This design was run with a modified .lib file in place of the original IHP SG13G2 PDK's. Gate delays, capacitances and power were changed (see the excerpt below), so these are not the results of the original IHP SG13G2. The PDK's .lef, .gds and wire RC files are unchanged.

## src/rtl/uart_tx_arbiter_pkg.sv

```systemverilog
// rtl/uart_tx_arbiter_pkg.sv - shared state encoding and widths for the uart_tx arbiter
//
// Purpose: one place for the arbiter FSM state type and the default UART byte width,
//          so that the top and any future sibling blocks agree on them.
// Contents:
//   UART_DATA_W  default byte width of uart_tx
//   state_t      ST_IDLE, ST_SEND, ST_ACK, ST_DRAIN
package uart_tx_arbiter_pkg;

  localparam int UART_DATA_W = 8;

  typedef enum logic [1:0] {
    ST_IDLE  = 2'd0,
    ST_SEND  = 2'd1,
    ST_ACK   = 2'd2,
    ST_DRAIN = 2'd3
  } state_t;

endpackage

```

## src/rtl/uart_tx_arbiter_rr_pick.sv

```systemverilog
// rtl/uart_tx_arbiter_rr_pick.sv - combinational round-robin winner select
//
// Purpose: finds the first set request bit scanning ptr, ptr+1, ... modulo N_REQ.
// Ports:
//   req  in   N_REQ  request vector
//   ptr  in   ID_W   index with highest priority this round
//   any  out  1      at least one request bit is set
//   idx  out  ID_W   winning index (0 when any is low)
module uart_tx_arbiter_rr_pick #(
  parameter int N_REQ = 4,
  parameter int ID_W  = 2
) (
  input  logic [N_REQ-1:0] req,
  input  logic [ID_W-1:0]  ptr,
  output logic             any,
  output logic [ID_W-1:0]  idx
);

  // ptr + k folded back into 0..N_REQ-1; works for non-power-of-two N_REQ
  function automatic logic [ID_W-1:0] slot(input logic [ID_W-1:0] p, input int k);
    int s;
    s = int'(p) + k;
    if (s >= N_REQ) s = s - N_REQ;
    return ID_W'(s);
  endfunction

  // Scan from the farthest offset down to ptr so the nearest set bit wins last
  always_comb begin
    any = 1'b0;
    idx = '0;
    for (int k = N_REQ - 1; k >= 0; k--) begin
      if (req[slot(ptr, k)]) begin
        any = 1'b1;
        idx = slot(ptr, k);
      end
    end
  end

endmodule

```

## src/rtl/uart_tx_arbiter.sv

```systemverilog
// rtl/uart_tx_arbiter.sv - round-robin sharing of one uart_tx between N_REQ byte producers
//
// Purpose: grants one byte per turn, holds it on tx_data with tx_start high until
//          uart_tx reports done, pulses the owner's ack, then waits for done to fall.
// Ports:
//   rst       in   1             asynchronous active-high reset
//   clk       in   1             system clock
//   req       in   N_REQ         requester i holds a byte
//   req_data  in   N_REQ*DATA_W  byte of requester i at [i*DATA_W +: DATA_W]
//   ack       out  N_REQ         one-cycle pulse, byte of requester i has left the line
//   busy      out  1             FSM not idle
//   grant_id  out  ID_W          requester being served
//   tx_data   out  DATA_W        registered byte to uart_tx
//   tx_start  out  1             start level to uart_tx
//   tx_done   in   1             done from uart_tx
module uart_tx_arbiter
  import uart_tx_arbiter_pkg::*;
#(
  parameter int N_REQ  = 4,
  parameter int DATA_W = UART_DATA_W,
  parameter int ID_W   = 2
) (
  input  logic                    rst,
  input  logic                    clk,
  input  logic [N_REQ-1:0]        req,
  input  logic [N_REQ*DATA_W-1:0] req_data,
  output logic [N_REQ-1:0]        ack,
  output logic                    busy,
  output logic [ID_W-1:0]         grant_id,
  output logic [DATA_W-1:0]       tx_data,
  output logic                    tx_start,
  input  logic                    tx_done
);

  localparam logic [ID_W-1:0] LAST_ID = ID_W'(N_REQ - 1);

  state_t              state, state_nx;
  logic [ID_W-1:0]     ptr, ptr_nx;
  logic [ID_W-1:0]     grant_nx;
  logic [DATA_W-1:0]   data_nx;
  logic                start_nx;
  logic [N_REQ-1:0]    ack_nx;
  logic                pick_any;
  logic [ID_W-1:0]     pick_idx;
  logic [DATA_W-1:0]   req_bytes [N_REQ];

  for (genvar i = 0; i < N_REQ; i++) begin : g_unpack
    assign req_bytes[i] = req_data[i*DATA_W +: DATA_W];
  end

  uart_tx_arbiter_rr_pick #(
    .N_REQ (N_REQ),
    .ID_W  (ID_W)
  ) u_rr_pick (
    .req (req),
    .ptr (ptr),
    .any (pick_any),
    .idx (pick_idx)
  );

  assign busy = (state != ST_IDLE);

  always_ff @(posedge clk or posedge rst) begin
    if (rst) begin
      state    <= ST_IDLE;
      ptr      <= '0;
      grant_id <= '0;
      tx_data  <= '0;
      tx_start <= 1'b0;
      ack      <= '0;
    end else begin
      state    <= state_nx;
      ptr      <= ptr_nx;
      grant_id <= grant_nx;
      tx_data  <= data_nx;
      tx_start <= start_nx;
      ack      <= ack_nx;
    end
  end

  // Outputs are registered: values computed here appear in the state being entered,
  // so tx_start/ack are already correct during SEND and ACK respectively.
  always_comb begin
    state_nx = state;
    ptr_nx   = ptr;
    grant_nx = grant_id;
    data_nx  = tx_data;
    start_nx = tx_start;
    ack_nx   = '0;
    case (state)
      ST_IDLE: begin
        // tx_done is deliberately not looked at here
        if (pick_any) begin
          state_nx = ST_SEND;
          grant_nx = pick_idx;
          data_nx  = req_bytes[pick_idx];
          start_nx = 1'b1;
        end
      end
      ST_SEND: begin
        if (tx_done) begin
          state_nx         = ST_ACK;
          start_nx         = 1'b0;
          ack_nx[grant_id] = 1'b1;
        end
      end
      ST_ACK: begin
        state_nx = ST_DRAIN;
        ptr_nx   = (grant_id == LAST_ID) ? '0 : grant_id + 1'b1;
      end
      ST_DRAIN: begin
        // a level-style done may still be high; wait it out so it is not seen twice
        if (!tx_done) state_nx = ST_IDLE;
      end
      default: state_nx = ST_IDLE;
    endcase
  end

endmodule

```

## config.mk

```make
export PLATFORM = ihp-sg13g2
export DESIGN_NAME = uart_tx_arbiter
export DESIGN_NICKNAME = d
export VERILOG_FILES = /design/src/rtl/uart_tx_arbiter_pkg.sv /design/src/rtl/uart_tx_arbiter_rr_pick.sv /design/src/rtl/uart_tx_arbiter.sv
export SDC_FILE = /design/constraint.sdc
export NUM_CORES = 1
export LEC_CHECK = 0
export BUFFER_PORTS_ARGS = -buffer_cell sg13g2_buf_2
export CAP_MARGIN = 0
export CORE_MARGIN = 30
export CORE_UTILIZATION = 47
export DETAILED_ROUTE_END_ITERATION = 10
export LIB_FILES = /design/modified/sg13g2_stdcell_typ_1p20V_25C.lib
export PLACE_DENSITY = 0.81
export REMOVE_ABC_BUFFERS = 1
export SKIP_CTS_REPAIR_TIMING = 1
export SYNTH_ARGS = -nofsm -noshare
export SYNTH_HDL_FRONTEND = slang
export SYNTH_HIERARCHICAL = 1
export SYNTH_SLANG_ARGS = --single-unit
```

## constraint.sdc

```tcl
create_clock -name clk -period 1.8 [get_ports clk]
set_input_delay 0.27 -clock clk [delete_from_list [all_inputs] [get_ports clk]]
set_output_delay 0.27 -clock clk [all_outputs]
set_load 0.02 [all_outputs]
```

## ihp-sg13g2_excerpts/config.mk

```make
# From ihp-sg13g2/config.mk (excerpt)
# A value set with ?= is a default, which the design's own settings replace.
export DONT_USE_CELLS += \
sg13g2_lgcp_1 \
sg13g2_sighold \
sg13g2_slgcp_1 \
sg13g2_dfrbp_2
export MIN_ROUTING_LAYER    ?= Metal2
export MAX_ROUTING_LAYER    ?= Metal5
```

## ihp-sg13g2_excerpts/tech.lef

```lef
# From ihp-sg13g2/lef/sg13g2_tech.lef (excerpt)
LAYER Metal1
  TYPE ROUTING ;
  DIRECTION HORIZONTAL ;
  PITCH 0.42 ;
  WIDTH 0.16 ;
END Metal1
LAYER Metal2
  TYPE ROUTING ;
  DIRECTION VERTICAL ;
  PITCH 0.48 ;
  WIDTH 0.20 ;
END Metal2
LAYER Metal3
  TYPE ROUTING ;
  DIRECTION HORIZONTAL ;
  PITCH 0.42 ;
  WIDTH 0.20 ;
END Metal3
LAYER Metal4
  TYPE ROUTING ;
  DIRECTION VERTICAL ;
  PITCH 0.48 ;
  WIDTH 0.20 ;
END Metal4
LAYER Metal5
  TYPE ROUTING ;
  DIRECTION HORIZONTAL ;
  PITCH 0.42 ;
  WIDTH 0.20 ;
END Metal5
# From ihp-sg13g2/lef/sg13g2_stdcell.lef (excerpt)
SITE CoreSite
  CLASS CORE ;
  SIZE 0.48 BY 3.78 ;
END CoreSite
```

## ihp-sg13g2_excerpts/setRC.tcl

```tcl
# From ihp-sg13g2/setRC.tcl (excerpt)
# kohm/um and pF/um, for estimates until the routed wires are extracted.
set_layer_rc -layer Metal2 -resistance 2.53519E-03 -capacitance 1.69121E-04
set_layer_rc -layer Metal3 -resistance 1.54329E-03 -capacitance 1.82832E-04
set_layer_rc -layer Metal4 -resistance 6.31424E-04 -capacitance 1.66454E-04
set_layer_rc -layer Metal5 -resistance 6.84051E-04 -capacitance 8.57431E-05
set_wire_rc -signal -resistance 2.07259E-03 -capacitance 1.73072E-04
set_wire_rc -clock -resistance 2.48603E-03 -capacitance 1.44812E-04
```

## ihp-sg13g2_excerpts/modified/cells.lib

```liberty
/* modified .lib: these are not the original PDK's values */
/* An excerpt, not the whole library; the values are the modified ones that the flow read. It holds,
   for a selection of cell families, the type with the most total area after synthesis (run 1). Some
   cells of the worst setup path after synthesis (run 1) are included. Delay tables are given for
   some arcs of that path, cut to the rows and columns near its slews and loads. Of an arc's
   conditions, only those that set its delay on the path are kept. Further tables are examples, with
   their first few index points only. Everything else is left out. */
/* /design/modified/sg13g2_stdcell_typ_1p20V_25C.lib (modified) */
library (sg13g2_stdcell_typ_1p20V_25C) {
  delay_model : table_lookup;
  capacitive_load_unit (1,pf);
  leakage_power_unit : "1pW";
  time_unit : "1ns";
  voltage_unit : "1V";
  input_threshold_pct_fall : 50;
  input_threshold_pct_rise : 50;
  nom_voltage : 1.2;
  output_threshold_pct_fall : 50;
  output_threshold_pct_rise : 50;
  slew_lower_threshold_pct_fall : 20;
  slew_lower_threshold_pct_rise : 20;
  slew_upper_threshold_pct_fall : 80;
  slew_upper_threshold_pct_rise : 80;
  power_lut_template (POWER_7x7ds1) {
    variable_1 : input_transition_time;
    variable_2 : total_output_net_capacitance;
  }
  lu_table_template (TIMING_DELAY_7x7ds1) {
    variable_1 : input_net_transition;
    variable_2 : total_output_net_capacitance;
  }
  power_lut_template (passive_POWER_7x1ds1) {
    variable_1 : input_transition_time;
  }
  cell (sg13g2_a21oi_1) {
    area : 9.072;
    cell_leakage_power : 179.729;
    pin (Y) {
      direction : "output";
      function : "!((A1*A2)+B1)";
      max_capacitance : 0.3;
    }
    pin (A1) {
      direction : "input";
      capacitance : 0.00229058;
    }
    pin (A2) {
      direction : "input";
      capacitance : 0.00231761;
    }
    pin (B1) {
      direction : "input";
      capacitance : 0.0021875;
    }
  }
  cell (sg13g2_a221oi_1) {
    area : 14.5152;
    pin (Y) {
      direction : "output";
      function : "!((A1*A2)+(B1*B2)+C1)";
      max_capacitance : 0.3;
      timing () {
        related_pin : "A2";
        timing_sense : negative_unate;
        timing_type : combinational;
        when : "(A1 * B1 * !B2 * !C1)";
        cell_rise (TIMING_DELAY_7x7ds1) {
          index_1 ("0.0186, 0.0966");
          index_2 ("0.001, 0.0234");
          values ( \
            "0.157766, 0.423311", \
            "0.198021, 0.465238" \
          );
        }
      }
    }
    pin (A1) {
      direction : "input";
      capacitance : 0.00225458;
    }
    pin (A2) {
      direction : "input";
      capacitance : 0.00228188;
    }
    pin (B1) {
      direction : "input";
      capacitance : 0.00222264;
    }
    pin (B2) {
      direction : "input";
      capacitance : 0.00229565;
    }
    pin (C1) {
      direction : "input";
      capacitance : 0.00217048;
    }
  }
  cell (sg13g2_buf_1) {
    area : 7.2576;
    pin (X) {
      direction : "output";
      function : "A";
      max_capacitance : 0.3;
      timing () {
        related_pin : "A";
        timing_sense : positive_unate;
        timing_type : combinational;
        cell_rise (TIMING_DELAY_7x7ds1) {
          index_1 ("0.0966, 0.174");
          index_2 ("0.0234, 0.039, 0.0648");
          values ( \
            "0.243242, 0.314386, 0.431445", \
            "0.27837, 0.349379, 0.466635" \
          );
        }
      }
    }
    pin (A) {
      direction : "input";
      capacitance : 0.00178808;
    }
  }
  cell (sg13g2_buf_4) {
    area : 14.5152;
    cell_leakage_power : 458.801;
    pin (X) {
      direction : "output";
      function : "A";
      max_capacitance : 1.2;
    }
    pin (A) {
      direction : "input";
      capacitance : 0.0029247;
    }
  }
  cell (sg13g2_dfrbpq_1) {
    area : 48.9888;
    cell_leakage_power : 678.986;
    pin (Q) {
      direction : "output";
      function : "IQ";
      max_capacitance : 0.3;
      timing () {
        related_pin : "CLK";
        timing_sense : non_unate;
        timing_type : rising_edge;
        cell_rise (TIMING_DELAY_7x7ds1) {
          index_1 ("0.0186, 0.0966");
          index_2 ("0.001, 0.0234");
          values ( \
            "0.267294, 0.378861", \
            "0.33154, 0.44409" \
          );
        }
      }
    }
    pin (CLK) {
      direction : "input";
      capacitance : 0.00227114;
      internal_power () {
        rise_power (passive_POWER_7x1ds1) {
          index_1 ("0.0186, 0.0966");
          values ( \
            "0.0164597, 0.0158841" \
          );
        }
      }
    }
    pin (D) {
      direction : "input";
      capacitance : 0.00116409;
    }
    pin (RESET_B) {
      direction : "input";
      capacitance : 0.00417106;
    }
    ff (IQ,IQN) {
      clear : "RESET_B'";
      clocked_on : "CLK";
      next_state : "D";
    }
  }
  cell (sg13g2_inv_1) {
    area : 5.4432;
    cell_leakage_power : 60.4831;
    pin (Y) {
      direction : "output";
      function : "!(A)";
      max_capacitance : 0.3;
      timing () {
        related_pin : "A";
        timing_sense : negative_unate;
        timing_type : combinational;
        cell_rise (TIMING_DELAY_7x7ds1) {
          index_1 ("0.0186, 0.0966, 0.174");
          index_2 ("0.001, 0.0234, 0.039");
          values ( \
            "0.0201534, 0.083199, 0.125574", \
            "0.0390367, 0.124831, 0.168895", \
            "0.0484701, 0.157809, 0.207012" \
          );
        }
      }
    }
    pin (A) {
      direction : "input";
      capacitance : 0.00263805;
    }
  }
  cell (sg13g2_mux2_1) {
    area : 18.144;
    pin (X) {
      direction : "output";
      function : "(!S*A0)+(S*A1)";
      max_capacitance : 0.3;
      timing () {
        related_pin : "A0";
        timing_sense : positive_unate;
        timing_type : combinational;
        cell_fall (TIMING_DELAY_7x7ds1) {
          index_1 ("0.0186, 0.0966");
          index_2 ("0.001, 0.0234");
          values ( \
            "0.114679, 0.202507", \
            "0.151964, 0.241079" \
          );
        }
      }
    }
    pin (A0) {
      direction : "input";
      capacitance : 0.0025303;
    }
    pin (A1) {
      direction : "input";
      capacitance : 0.002625;
    }
    pin (S) {
      direction : "input";
      capacitance : 0.00459578;
    }
  }
  cell (sg13g2_mux4_1) {
    area : 38.1024;
    cell_leakage_power : 418.478;
    pin (X) {
      direction : "output";
      function : "(A0*(!S0*!S1))+(A1*(S0*!S1))+(A2*(!S0*S1))+(A3*(S0*S1))";
      max_capacitance : 0.3;
      timing () {
        related_pin : "S1";
        timing_sense : negative_unate;
        timing_type : combinational;
        when : "(A1 * !A3 * S0)";
        cell_fall (TIMING_DELAY_7x7ds1) {
          index_1 ("0.0966, 0.174, 0.3294, 0.6408");
          index_2 ("0.001, 0.0234, 0.039");
          values ( \
            "0.167073, 0.260269, 0.306792", \
            "0.193152, 0.28537, 0.331488", \
            "0.228277, 0.320572, 0.366634", \
            "0.278535, 0.370662, 0.41696" \
          );
        }
      }
      internal_power () {
        related_pin : "S1";
        rise_power (POWER_7x7ds1) {
          index_1 ("0.0186, 0.0966");
          index_2 ("0.001, 0.0234, 0.039");
          values ( \
            "0.0088494, 0.00920545, 0.00925983", \
            "0.00919855, 0.0096298, 0.00965812" \
          );
        }
      }
    }
    pin (A0) {
      direction : "input";
      capacitance : 0.00253198;
    }
    pin (A1) {
      direction : "input";
      capacitance : 0.00251136;
    }
    pin (A2) {
      direction : "input";
      capacitance : 0.00253076;
    }
    pin (A3) {
      direction : "input";
      capacitance : 0.00258696;
    }
    pin (S0) {
      direction : "input";
      capacitance : 0.00750639;
    }
    pin (S1) {
      direction : "input";
      capacitance : 0.00456643;
    }
  }
  cell (sg13g2_nand2_1) {
    area : 7.2576;
    cell_leakage_power : 61.7467;
    pin (Y) {
      direction : "output";
      function : "!(A*B)";
      max_capacitance : 0.3;
      timing () {
        related_pin : "A";
        timing_sense : negative_unate;
        timing_type : combinational;
        cell_rise (TIMING_DELAY_7x7ds1) {
          index_1 ("0.0186, 0.0966");
          index_2 ("0.001, 0.0234, 0.039");
          values ( \
            "0.0329411, 0.125947, 0.188639", \
            "0.0633731, 0.187794, 0.252722" \
          );
        }
      }
    }
    pin (A) {
      direction : "input";
      capacitance : 0.00210673;
    }
    pin (B) {
      direction : "input";
      capacitance : 0.00217403;
    }
  }
  cell (sg13g2_nor2b_2) {
    area : 12.7008;
    pin (Y) {
      direction : "output";
      function : "!(A+!B_N)";
      max_capacitance : 0.6;
      timing () {
        related_pin : "B_N";
        timing_sense : positive_unate;
        timing_type : combinational;
        cell_rise (TIMING_DELAY_7x7ds1) {
          index_1 ("0.0966, 0.174, 0.3294");
          index_2 ("0.001, 0.0468");
          values ( \
            "0.15972, 0.345414", \
            "0.194307, 0.381087", \
            "0.245088, 0.434058" \
          );
        }
      }
    }
    pin (A) {
      direction : "input";
      capacitance : 0.0048209;
    }
    pin (B_N) {
      direction : "input";
      capacitance : 0.0022784;
    }
  }
  cell (sg13g2_nor3_1) {
    area : 9.072;
    cell_leakage_power : 155.938;
    pin (Y) {
      direction : "output";
      function : "!(A+B+C)";
      max_capacitance : 0.3;
    }
    pin (A) {
      direction : "input";
      capacitance : 0.00255933;
    }
    pin (B) {
      direction : "input";
      capacitance : 0.00256892;
    }
    pin (C) {
      direction : "input";
      capacitance : 0.00246395;
    }
  }
  cell (sg13g2_o21ai_1) {
    area : 9.072;
    cell_leakage_power : 174.763;
    pin (Y) {
      direction : "output";
      function : "!((A1+A2)*B1)";
      max_capacitance : 0.3;
      timing () {
        related_pin : "A1";
        timing_sense : negative_unate;
        timing_type : combinational;
        cell_rise (TIMING_DELAY_7x7ds1) {
          index_1 ("0.0186, 0.0966, 0.174");
          index_2 ("0.001, 0.0234");
          values ( \
            "0.0755309, 0.252699", \
            "0.107744, 0.289316", \
            "0.128689, 0.320654" \
          );
        }
      }
      internal_power () {
        related_pin : "B1";
        rise_power (POWER_7x7ds1) {
          index_1 ("0.0186, 0.0966, 0.174");
          index_2 ("0.001, 0.0234, 0.039");
          values ( \
            "0.00203685, 0.00265452, 0.00264535", \
            "0.00185239, 0.00237064, 0.00241751", \
            "0.00203072, 0.00219666, 0.00236066" \
          );
        }
      }
    }
    pin (A1) {
      direction : "input";
      capacitance : 0.00242752;
    }
    pin (A2) {
      direction : "input";
      capacitance : 0.00240523;
    }
    pin (B1) {
      direction : "input";
      capacitance : 0.00231093;
    }
  }
  cell (sg13g2_or4_1) {
    area : 14.5152;
    cell_leakage_power : 197.333;
    pin (X) {
      direction : "output";
      function : "(A+B+C+D)";
      max_capacitance : 0.3;
      timing () {
        related_pin : "A";
        timing_sense : positive_unate;
        timing_type : combinational;
        cell_rise (TIMING_DELAY_7x7ds1) {
          index_1 ("0.0186, 0.0966, 0.174");
          index_2 ("0.001, 0.0234, 0.039");
          values ( \
            "0.091868, 0.18658, 0.246671", \
            "0.150457, 0.24496, 0.305072", \
            "0.190943, 0.287126, 0.347019" \
          );
        }
      }
    }
    pin (A) {
      direction : "input";
      capacitance : 0.00235494;
    }
    pin (B) {
      direction : "input";
      capacitance : 0.00227241;
    }
    pin (C) {
      direction : "input";
      capacitance : 0.00224259;
    }
    pin (D) {
      direction : "input";
      capacitance : 0.00216788;
    }
  }
  cell (sg13g2_xnor2_1) {
    area : 14.5152;
    cell_leakage_power : 214.244;
    pin (Y) {
      direction : "output";
      function : "!(A^B)";
      max_capacitance : 0.3;
      timing () {
        related_pin : "A";
        timing_sense : non_unate;
        timing_type : combinational;
        cell_rise (TIMING_DELAY_7x7ds1) {
          index_1 ("0.0186, 0.0966");
          index_2 ("0.001, 0.0234");
          values ( \
            "0.100633, 0.344868", \
            "0.151585, 0.404379" \
          );
        }
      }
    }
    pin (A) {
      direction : "input";
      capacitance : 0.00618397;
    }
    pin (B) {
      direction : "input";
      capacitance : 0.00559714;
    }
  }
}
```

The following results are with the modified .lib, not the original.
# Word level (Yosys, flattened, before mapping)
# Index checks and enable logic that the tools add are counted.
# totals
wordCells	75
out_inout_bits	16
ff_bits	19
input_bits	39
# op_classes
bitwise	1
add_sub_neg	8
n_eq_ne	7
mux	35
reduce_logical	7
magnitude_cmp	11
# ops
op	n
$mux W2	12
$bmux W8 S2	1
$mux W8	2
$lt A2 B3 Y1 const B	5
$ge A3 B3 Y1 const B	4
$mux W1	11
$bmux W1 S2	4
$mux W4	2
$pmux W2 S4	1
$sub A2 B1 Y2 const B	4
$add A2 B2 Y3 const B	2
$eq A2 B2 Y1 const B	3
$ne A2 B2 Y1 const B	3
$reduce_and A3 Y1	2
$reduce_bool A2 Y1	2
$add A2 B1 Y3 const B	1
$ge A2 B3 Y1 const B	1
$not A2 Y3	1
$add A2 B1 Y2 const B	1
$demux W1 S2	1
$eq A2 B1 Y1 const B	1
$ge A2 B1 Y1 const B	1
$logic_not A2 Y1	1
$pmux W1 S2	1
2 further kinds	2

# Logic depth before layout (Yosys ltp)
# Gate-level depths: netlist (run 1).
# logic_depth
depth_word	13
ltp_mapped	6
depth_no_buf	5

# Cells and area by module
# Netlist (run 1), hierarchy kept.
# by_module_without_submodules
mod	area_each_um2	n_inst	seq_area_each_um2	cells_each
uart_tx_arbiter	1703.7	1	930.8	67
uart_tx_arbiter_rr_pick	130.6	1	0.0	12

# Worst setup path after synthesis (run 1)
# OpenSTA, ideal clock, no wires.
# synth_timing
kind	register -> register
startpoint	register ptr[1]
endpoint	register tx_data[0]
setup_ns	0.213
t_required_ns	1.587
period_less_slack_ns	1.674
n_path_buf	1
path_slack_ns	0.126
t_arrival_ns	1.460
path_stages_with_launch	7
cell_sequence	dfrbpq_1 > nor2b_2 > a21oi_1 > a221oi_1 > buf_1 > mux4_1 > mux2_1
# synth_between
elab_chain_cells	13
elab_cells_between_ends	36
cone_classes	add/sub (7); order compare (4); mux (23); bitwise (1); reduce/logical (1)
# synth_lines
item	line	text
start, declared	uart_tx_arbiter.sv:38	logic [ID_W-1:0] ptr, ptr_nx;
start signal, assigned	uart_tx_arbiter.sv:73	ptr <= ptr_nx;
$add A2 B2 Y3	uart_tx_arbiter_rr_pick.sv:22	s = int'(p) + k;
$ge A3 B3 Y1 or $sub A2 B1 Y2 (tied branches)	uart_tx_arbiter_rr_pick.sv:23	if (s >= N_REQ) s = s - N_REQ;
$mux W2	uart_tx_arbiter_rr_pick.sv:23	
$bmux W1 S2	uart_tx_arbiter_rr_pick.sv:32	if (req[slot(ptr, k)]) begin
$mux W1 (implied by the code)	uart_tx_arbiter_rr_pick.sv:32	
$mux W2 (3 in a row)	uart_tx_arbiter_rr_pick.sv:32	
$mux W2 *	uart_tx_arbiter_rr_pick.sv:32	
net pick_idx[1]	uart_tx_arbiter.sv:44	logic [ID_W-1:0] pick_idx;
$not A2 Y3 (implied by the code) *	uart_tx_arbiter.sv:96	data_nx = req_bytes[pick_idx];
$bmux W8 S2 *	uart_tx_arbiter.sv:96	
$mux W8 (implied by the code) * (2 in a row)	uart_tx_arbiter.sv:96	
end signal, assigned	uart_tx_arbiter.sv:75	tx_data <= data_nx;
end, declared	uart_tx_arbiter.sv:30	output logic [DATA_W-1:0] tx_data,
# Mark *: on every way through the listed nets, which the timed path passes. The rest lies on a longest branch. The select of a mux whose other input is x is not followed.
# A chain may end at the register's enable or synchronous reset.

# Worst setup path in the final report (run 1)
# layout_timing
startpoint	register ptr[0]
endpoint	register tx_data[6]
# Same word-level chain as after synthesis.

# The excerpt's cells in the synthesized netlist (run 1)
# synth_cells_by_type
cell_type	n	total_area_um2
dfrbpq_1	19	930.8
mux4_1	8	304.8
mux2_1	10	181.4
o21ai_1	5	45.4
a21oi_1	4	36.3
nand2_1	5	36.3
a221oi_1	2	29.0
buf_4	2	29.0
nor3_1	3	27.2
inv_1	3	16.3
or4_1	1	14.5
xnor2_1	1	14.5
nor2b_2	1	12.7
buf_1	1	7.3
other types (8)	14	148.8
all cells	79	1834.4

# Slew, load and delay along the worst setup path after synthesis (run 1)
# OpenSTA, ideal clock, no wires.
# synth_path_start
kind	register -> register
launch_clock_arrival_ns	0.0000
# synth_arcs
cell_type	pins	edges	input_slew_ns	output_load_pF	cell_delay_ns
dfrbpq_1	CLK to Q	rise to rise	0.0000	0.0180	0.3365
nor2b_2	B_N to Y	rise to rise	0.1409	0.0046	0.1940
a21oi_1	B1 to Y	rise to fall	0.0682	0.0022	0.0530
a221oi_1	A2 to Y	fall to rise	0.0739	0.0018	0.1960
buf_1	A to X	rise to rise	0.1244	0.0395	0.3292
mux4_1	S1 to X	rise to fall	0.2754	0.0025	0.2222
mux2_1	A0 to X	fall to fall	0.0480	0.0012	0.1294
# synth_capture
t_arrival_ns	1.4604
t_required_ns	1.5867
path_slack_ns	0.1263

The following results are with the modified .lib, not the original.
==> results of run 1 <==
## stage by stage
step / setup TNS [ps] / total power (µW) / cells / hold slack [ps]
3_5_place_dp: -495 / 2180 / 140 / 480
4_1_cts: -534 / 2350 / 146 / 243
5_1_grt: -387 / 2480 / 148 / 245
3_3_place_gp: -2.30 / 2150 / 140 / 464
2_1_floorplan: -4900 / 1840 / 75 / 431
6_report: 0 / 2390 / 148 / 249
## layout make-up
cell class,count,area (µm²)
Multi-Input combinational cell,53,833
Inverter,3,16.3
Timing Repair Buffer,67,621
Sequential cell,19,933
Clock buffer,5,45.4
Fill cell,189,1290
Clock inverter,1,5.44
## worst max-delay path, stage by stage (launching register included)
cell and delay (ps):
sg13g2_dfrbpq_1 430, sg13g2_nor2b_2 80, sg13g2_a221oi_1 340, sg13g2_buf_2 300, sg13g2_mux4_1 300, sg13g2_mux2_1 140
## power by group
| group | switching (µW) | internal (µW) |
|---|---|---|
| clock | 76.5 | 106 |
| sequential | 76.8 | 1220 |
| combinational | 300 | 614 |
## cell families (layout without fill, tap and decap cells)
logic type,after synthesis,count (layout),share of synthesized area [%]
AO/OA/AOI/OAI,11,11,6.03
XOR/XNOR,2,2,1.58
AND/OR/NAND/NOR,22,22,11.0
flip-flops,19,19,50.7
multiplexers,18,18,26.5
buffers and inverters,7,76,4.15
## metal layers
| layer | wire length, µm | global-route usage, % | up-vias |
|---|---|---|---|
| Metal1 | - | - | 451 |
| Metal2 | 3120 | 13.1 | 350 |
| Metal3 | 1570 | 5.17 | 10 |
| Metal4 | 38 | 0 | 0 |
| Metal5 | 0 | 0 | - |
## worst max-delay path by stage
stage	from	end	slack [ps]	depth (start not counted)
after floorplan	ptr[1]	tx_data[0]	-580	4
after global placement	req[3]	tx_data[4]	-1	7
after detailed placement	req[3]	tx_data[6]	-70	8
after CTS	ptr[1]	tx_data[5]	-80	6
after global routing	ptr[0]	tx_data[6]	-70	5
final	ptr[0]	tx_data[6]	40	5
## flip-flops by register name, indices dropped and copies added (netlist names)
register	flops
tx_start	1
ack	4
ptr	2
state	2
grant_id	2
tx_data	8
## cell usage after synthesis
cell type,instances
sg13g2_dfrbpq_1,19
sg13g2_mux2_1,10
sg13g2_mux4_1,8
sg13g2_nand2_1,5
sg13g2_o21ai_1,5
sg13g2_a21oi_1,4
sg13g2_nand2b_1,4
sg13g2_inv_1,3
sg13g2_nor2_1,3
sg13g2_nor3_1,3
sg13g2_a221oi_1,2
sg13g2_buf_4,2
sg13g2_nand3b_1,2
sg13g2_buf_1,1
sg13g2_buf_8,1
sg13g2_nand3_1,1
sg13g2_nor2b_1,1
sg13g2_nor2b_2,1
sg13g2_or2_1,1
sg13g2_or4_1,1
sg13g2_xnor2_1,1
sg13g2_xor2_1,1
## cell usage in the layout, fill, tap and decap left out
cell type         n
sg13g2_o21ai_1    5
sg13g2_nor2b_1    1
sg13g2_dfrbpq_1  18
sg13g2_a21oi_1    3
sg13g2_buf_1      9
sg13g2_nor3_1     3
sg13g2_nor2b_2    1
sg13g2_nand3b_1   2
sg13g2_dfrbpq_2   1
sg13g2_a21oi_2    1
sg13g2_xnor2_1    1
sg13g2_or2_1      1
sg13g2_mux2_1    10
sg13g2_buf_8      2
sg13g2_nand2_1    5
sg13g2_inv_1      4
sg13g2_mux4_1     8
sg13g2_a221oi_1   2
sg13g2_nand2b_1   4
sg13g2_nand3_1    1
sg13g2_or4_1      1
sg13g2_nor2_1     3
sg13g2_xor2_1     1
sg13g2_buf_2     61
==> results.cfg, run 1 <==
[layout]
drive_gt1_share_pct = 44.6
area_growth_syn_to_layout_pct = 33.7
design.final.nets = 188
insertedDiodeCount = 0
post-route-cell-area_um2 = 2450
utilization_pct = 65.5

[sta]
post-route-period-util_pct = 97.8
max_fanout_violation_count = 0
final_critical_path_setup_slack_ps = 39.9
timing_max_transition_violations_final = 0
final-hold-violation-count = 0
worst_pin_slew_ps = 314
clock-skew-final_ps = 4.55
achievable-frequency_mhz = 568
unrepaired_setup_endpoints_after_global_routing = yes
setup-violations-final = 0
final.min_clock_period_ps = 1760
timing.slew.headroom_pct = 87.5

[detailed_routing]
ant_nets = 0
drt-wirelength-per-cell_um = 31.9
total_drc_errors_in_the_routed_layout = 0
vias = 811
drt_first_iter_violations = 73
finalWirelength_um = 4720
drt_pass1_iterations = 4
detailed_route_vias_per_instance = 5.48

[power_and_ir_drop]
power.ir.vdd_worst_v = 0.00406
power_leakage_uw = 0.135
power_per_cell_area_nw_per_um2 = 974

[yosys]
syn_avg_cell_area_um2 = 23.2
synth-seq-cells = 19
synth-seq-area-share_pct = 50.7
syn-cell-area_um2 = 1830
synth.yosys.warnings = 4
synth_top_area_share_pct = 50.7
yosys.cell_types.count = 22
synth_top_cells_by_area = sg13g2_dfrbpq_1 51%, sg13g2_mux4_1 17%, sg13g2_mux2_1 9.9%
synth_area_leader_cell = sg13g2_dfrbpq_1
syn-instance-count = 79

[place]
dpl-instance-area_um2 = 2350
place_hpwl_um = 4150
place_ws_ps = -67.8
place_congestion = 0.563
buffer_ports.inserted = 54

[min_path]
min_delay_path_depth = 3
holdCritPathClass = input pin to register
hold_path.startpoint = tx_done
worst_hold_path_ep = state[1]

[floorplanning]
num_tap_cells = 0
core_um2 = 3740
die_w_um = 122
floorplan.rows = 16
number_of_top_level_design_ports = 55
fp.dieArea_um2 = 15000
die_h_um = 122
initial_utilization_pct = 49.0

[setup_path]
worst_setup_path_start_kind = register
r2r.worst_path.cells = 5
worstReg2RegEnd = tx_data[6]
crit_fanout = 5
setup.worst_path.class = register to register
critical_path.endpoint_type = register
rr_startpoint = ptr[0]
cp_data_required_time_ps = 1930
worst_ep_arrival_time_ps = 1890
r2r_slack_ps = 40

[cts]
tritoncts.num_buffers = 5
worst_setup_hold_path_clk_slew_ps = 90
max-clock-path-buffers = 2
cts-root-buf = sg13g2_buf_2
htree_num_levels = 2
clock_sink_count = 19
clock_tree_from_tritoncts = built
clkLatencyLatePin_ps = 310

[grt]
grt_overflow = 0
antenna_found_initial = 0
first_global_vias = 864
groute.usage.overall_pct = 4.33
grt_max_degree = 9
global_route_wire_length_before_repair_um = 6860

[run]
max_cap_violations = 0

[status]
run_status = finished, final reports clean
Power figures use the tool's default switching activity.
==> run 2: changes to the inputs <==
PLACE_DENSITY = 0.9   (was 0.81)
The following results are with the modified .lib, not the original.
==> run 2 against run 1 <==
  * The flow now finishes with violations (negative setup slack)
  * Die area is the same
  * Worst setup slack lost 49 ps
  * Clock power is essentially flat
  * Count of clock-buffer cells in the layout is the same
  * Sequential share of layout area grew 0.37 points
  * Maximum frequency shrank 2.7%
  * Non-clock buffer count shrank 1
  * Clock skew is essentially flat
  * Power shrank 1.1%
==> results.cfg, run 2 (synthesis results as in run 1) <==
[status]
run_status = finished, violations left
violated_checks = negative setup slack

[place]
place_congestion = 0.608
place.detailed.instances = 139
buffer_ports.inserted = 54
place_hpwl_um = 4200

[setup_path]
rr_startpoint = ptr[1]
cp_data_required_time_ps = 1930
worstReg2RegEnd = tx_data[3]
worstPathCellList = nor2b_2 > a221oi_1 > buf_2 > mux4_1 > mux2_1
timing.critical_path.slowest_stage_cell = sg13g2_dfrbpq_2
worst_ep_arrival_time_ps = 1940
cp_top_family = multiplexers
worst_setup_path_start_kind = register
critical_path.endpoint_type = register
r2r.worst_path.cells = 5
worst-path-buf-inv = 1
r2r_slack_ps = -9
critical_path.max_stage_delay_ps = 390
crit_fanout = 7
setup.worst_path.class = register to register
critical_path.endpoint = tx_data[3]
cp.depth = 5
launch_point_of_the_critical_path = ptr[1]

[sta]
max_fanout_violation_count = 0
worst_pin_slew_ps = 312
timing_max_transition_violations_final = 0
final_critical_path_setup_slack_ps = -8.69
unrepaired_setup_endpoints_after_global_routing = yes
final-hold-violation-count = 0
final.hold.worst_slack_ps = 250
post-route-period-util_pct = 100
achievable-frequency_mhz = 553
setup-violations-final = 1
final.min_clock_period_ps = 1810
clock-skew-final_ps = 4.94
totalNegativeSetupSlack_ps = -8.69
timing.slew.headroom_pct = 87.5

[layout]
reg_top3 = tx_data x8, ack x4
drive_gt1_share_pct = 44.2
area_growth_syn_to_layout_pct = 32.4
layout.cells.most_common_list = 61 x sg13g2_buf_2, 18 x sg13g2_dfrbpq_1, 10 x sg13g2_mux2_1
design.final.nets = 187
largest-register = tx_data
most_common_cell_after_layout_fill_and_taps_aside = sg13g2_buf_2
insertedDiodeCount = 0
finalNonFillerCells = 147
fillCellCount = 182
flip_flop_count_of_the_largest_register_all_copies_and_words_added = 8

[cts]
clkLatencyLatePin_ps = 310
clock_tree_from_tritoncts = built
tritoncts.num_buffers = 5
clock_sink_count = 19
cts-root-buf = sg13g2_buf_2
max-clock-path-buffers = 2
worst_setup_hold_path_clk_slew_ps = 80
htree_num_levels = 2

[grt]
global_route_wire_length_before_repair_um = 6800
first_global_vias = 863
grt_overflow = 0
use_metal4_pct = 0
gr-max-usage-layer = Metal2
grt_max_degree = 9
groute.layer.metal3.usage_pct = 7.15
antenna_found_initial = 0
groute.usage.overall_pct = 4.26
grt_use_metal2_pct = 10.2

[floorplanning]
core_um2 = 3740
die_w_um = 122
number_of_top_level_design_ports = 55
num_tap_cells = 0
fp.dieArea_um2 = 15000
floorplan.rows = 16
initial_utilization_pct = 49.0
die_h_um = 122

[power_and_ir_drop]
power_leakage_uw = 0.138
share_clk_of_total_power_pct = 7.7
sequentialPowerShare_pct = 55.0
power.ir.vdd_worst_v = 0.00390
power_switching_uw = 454
netSwitchingFraction_pct = 19.2
power_per_cell_area_nw_per_um2 = 972
p_int_uw = 1910
logic_pwr_share_pct = 37.2
total_power_uw = 2360

[detailed_routing]
drt_pass1_iterations = 4
detailed_route_vias_per_instance = 5.86
ant_nets = 0
vias = 862
total_drc_errors_in_the_routed_layout = 0
drt_first_iter_violations = 67
finalWirelength_um = 4840
drt-wirelength-per-cell_um = 32.9

[min_path]
holdCritPathClass = input pin to register

[run]
max_cap_violations = 0
==> run 2: worst register-to-register path: stages, from the launching register on <==
cell             delay, ps
sg13g2_dfrbpq_2        390
sg13g2_nor2b_2         150
sg13g2_a221oi_1        320
sg13g2_buf_2           330
sg13g2_mux4_1          300
sg13g2_mux2_1          140
==> run 2: worst min-delay path by stage <==
stage          depth (start not counted)  slack, ps  endpoint     start
6_report                               3        250  state[1]   tx_done
4_1_cts                                3        250  state[1]   tx_done
2_1_floorplan                          2        430  state[1]   tx_done
5_1_grt                                3        240  state[1]   tx_done
3_3_place_gp                           2        470  tx_start  tx_start
3_5_place_dp                           2        480  tx_start  tx_start
==> run 2: cell type report <==
class | count | area [µm²] | area share (%)
repair buffers | 66 | 597 | 24.6
clock inverters | 1 | 5.44 | 0.224
flip-flops and latches | 19 | 933 | 38.4
clock buffers | 5 | 45.4 | 1.87
inverters | 3 | 16.3 | 0.672
multi-input cells | 53 | 833 | 34.3
==> run 2: power groups by stage <==
stage / sequential, µW / clock, µW / combinational [µW]
2_1_floorplan: 1380 / 0 / 460
3_3_place_gp: 1310 / 0 / 825
3_5_place_dp: 1320 / 0 / 848
4_1_cts: 1300 / 188 / 849
5_1_grt: 1310 / 203 / 936
6_report: 1300 / 183 / 879
==> run 2: through the flow <==
stage	worst slack [ps]	area, µm²	utilization (%)
finish	-8.69	2430	64.9
global route	-124	2430	64.9
CTS	-91.6	2390	63.9
detailed placement	-47.2	2340	62.5
global placement	50.2	2340	62.5
floorplan	-580	1770	-
==> run 2: per-layer routing <==
| metal | vias up | routed length, µm |
|---|---|---|
| Metal1 | 450 | - |
| Metal4 | 0 | 189 |
| Metal2 | 380 | 2390 |
| Metal3 | 32 | 2260 |
| Metal5 | - | 0 |
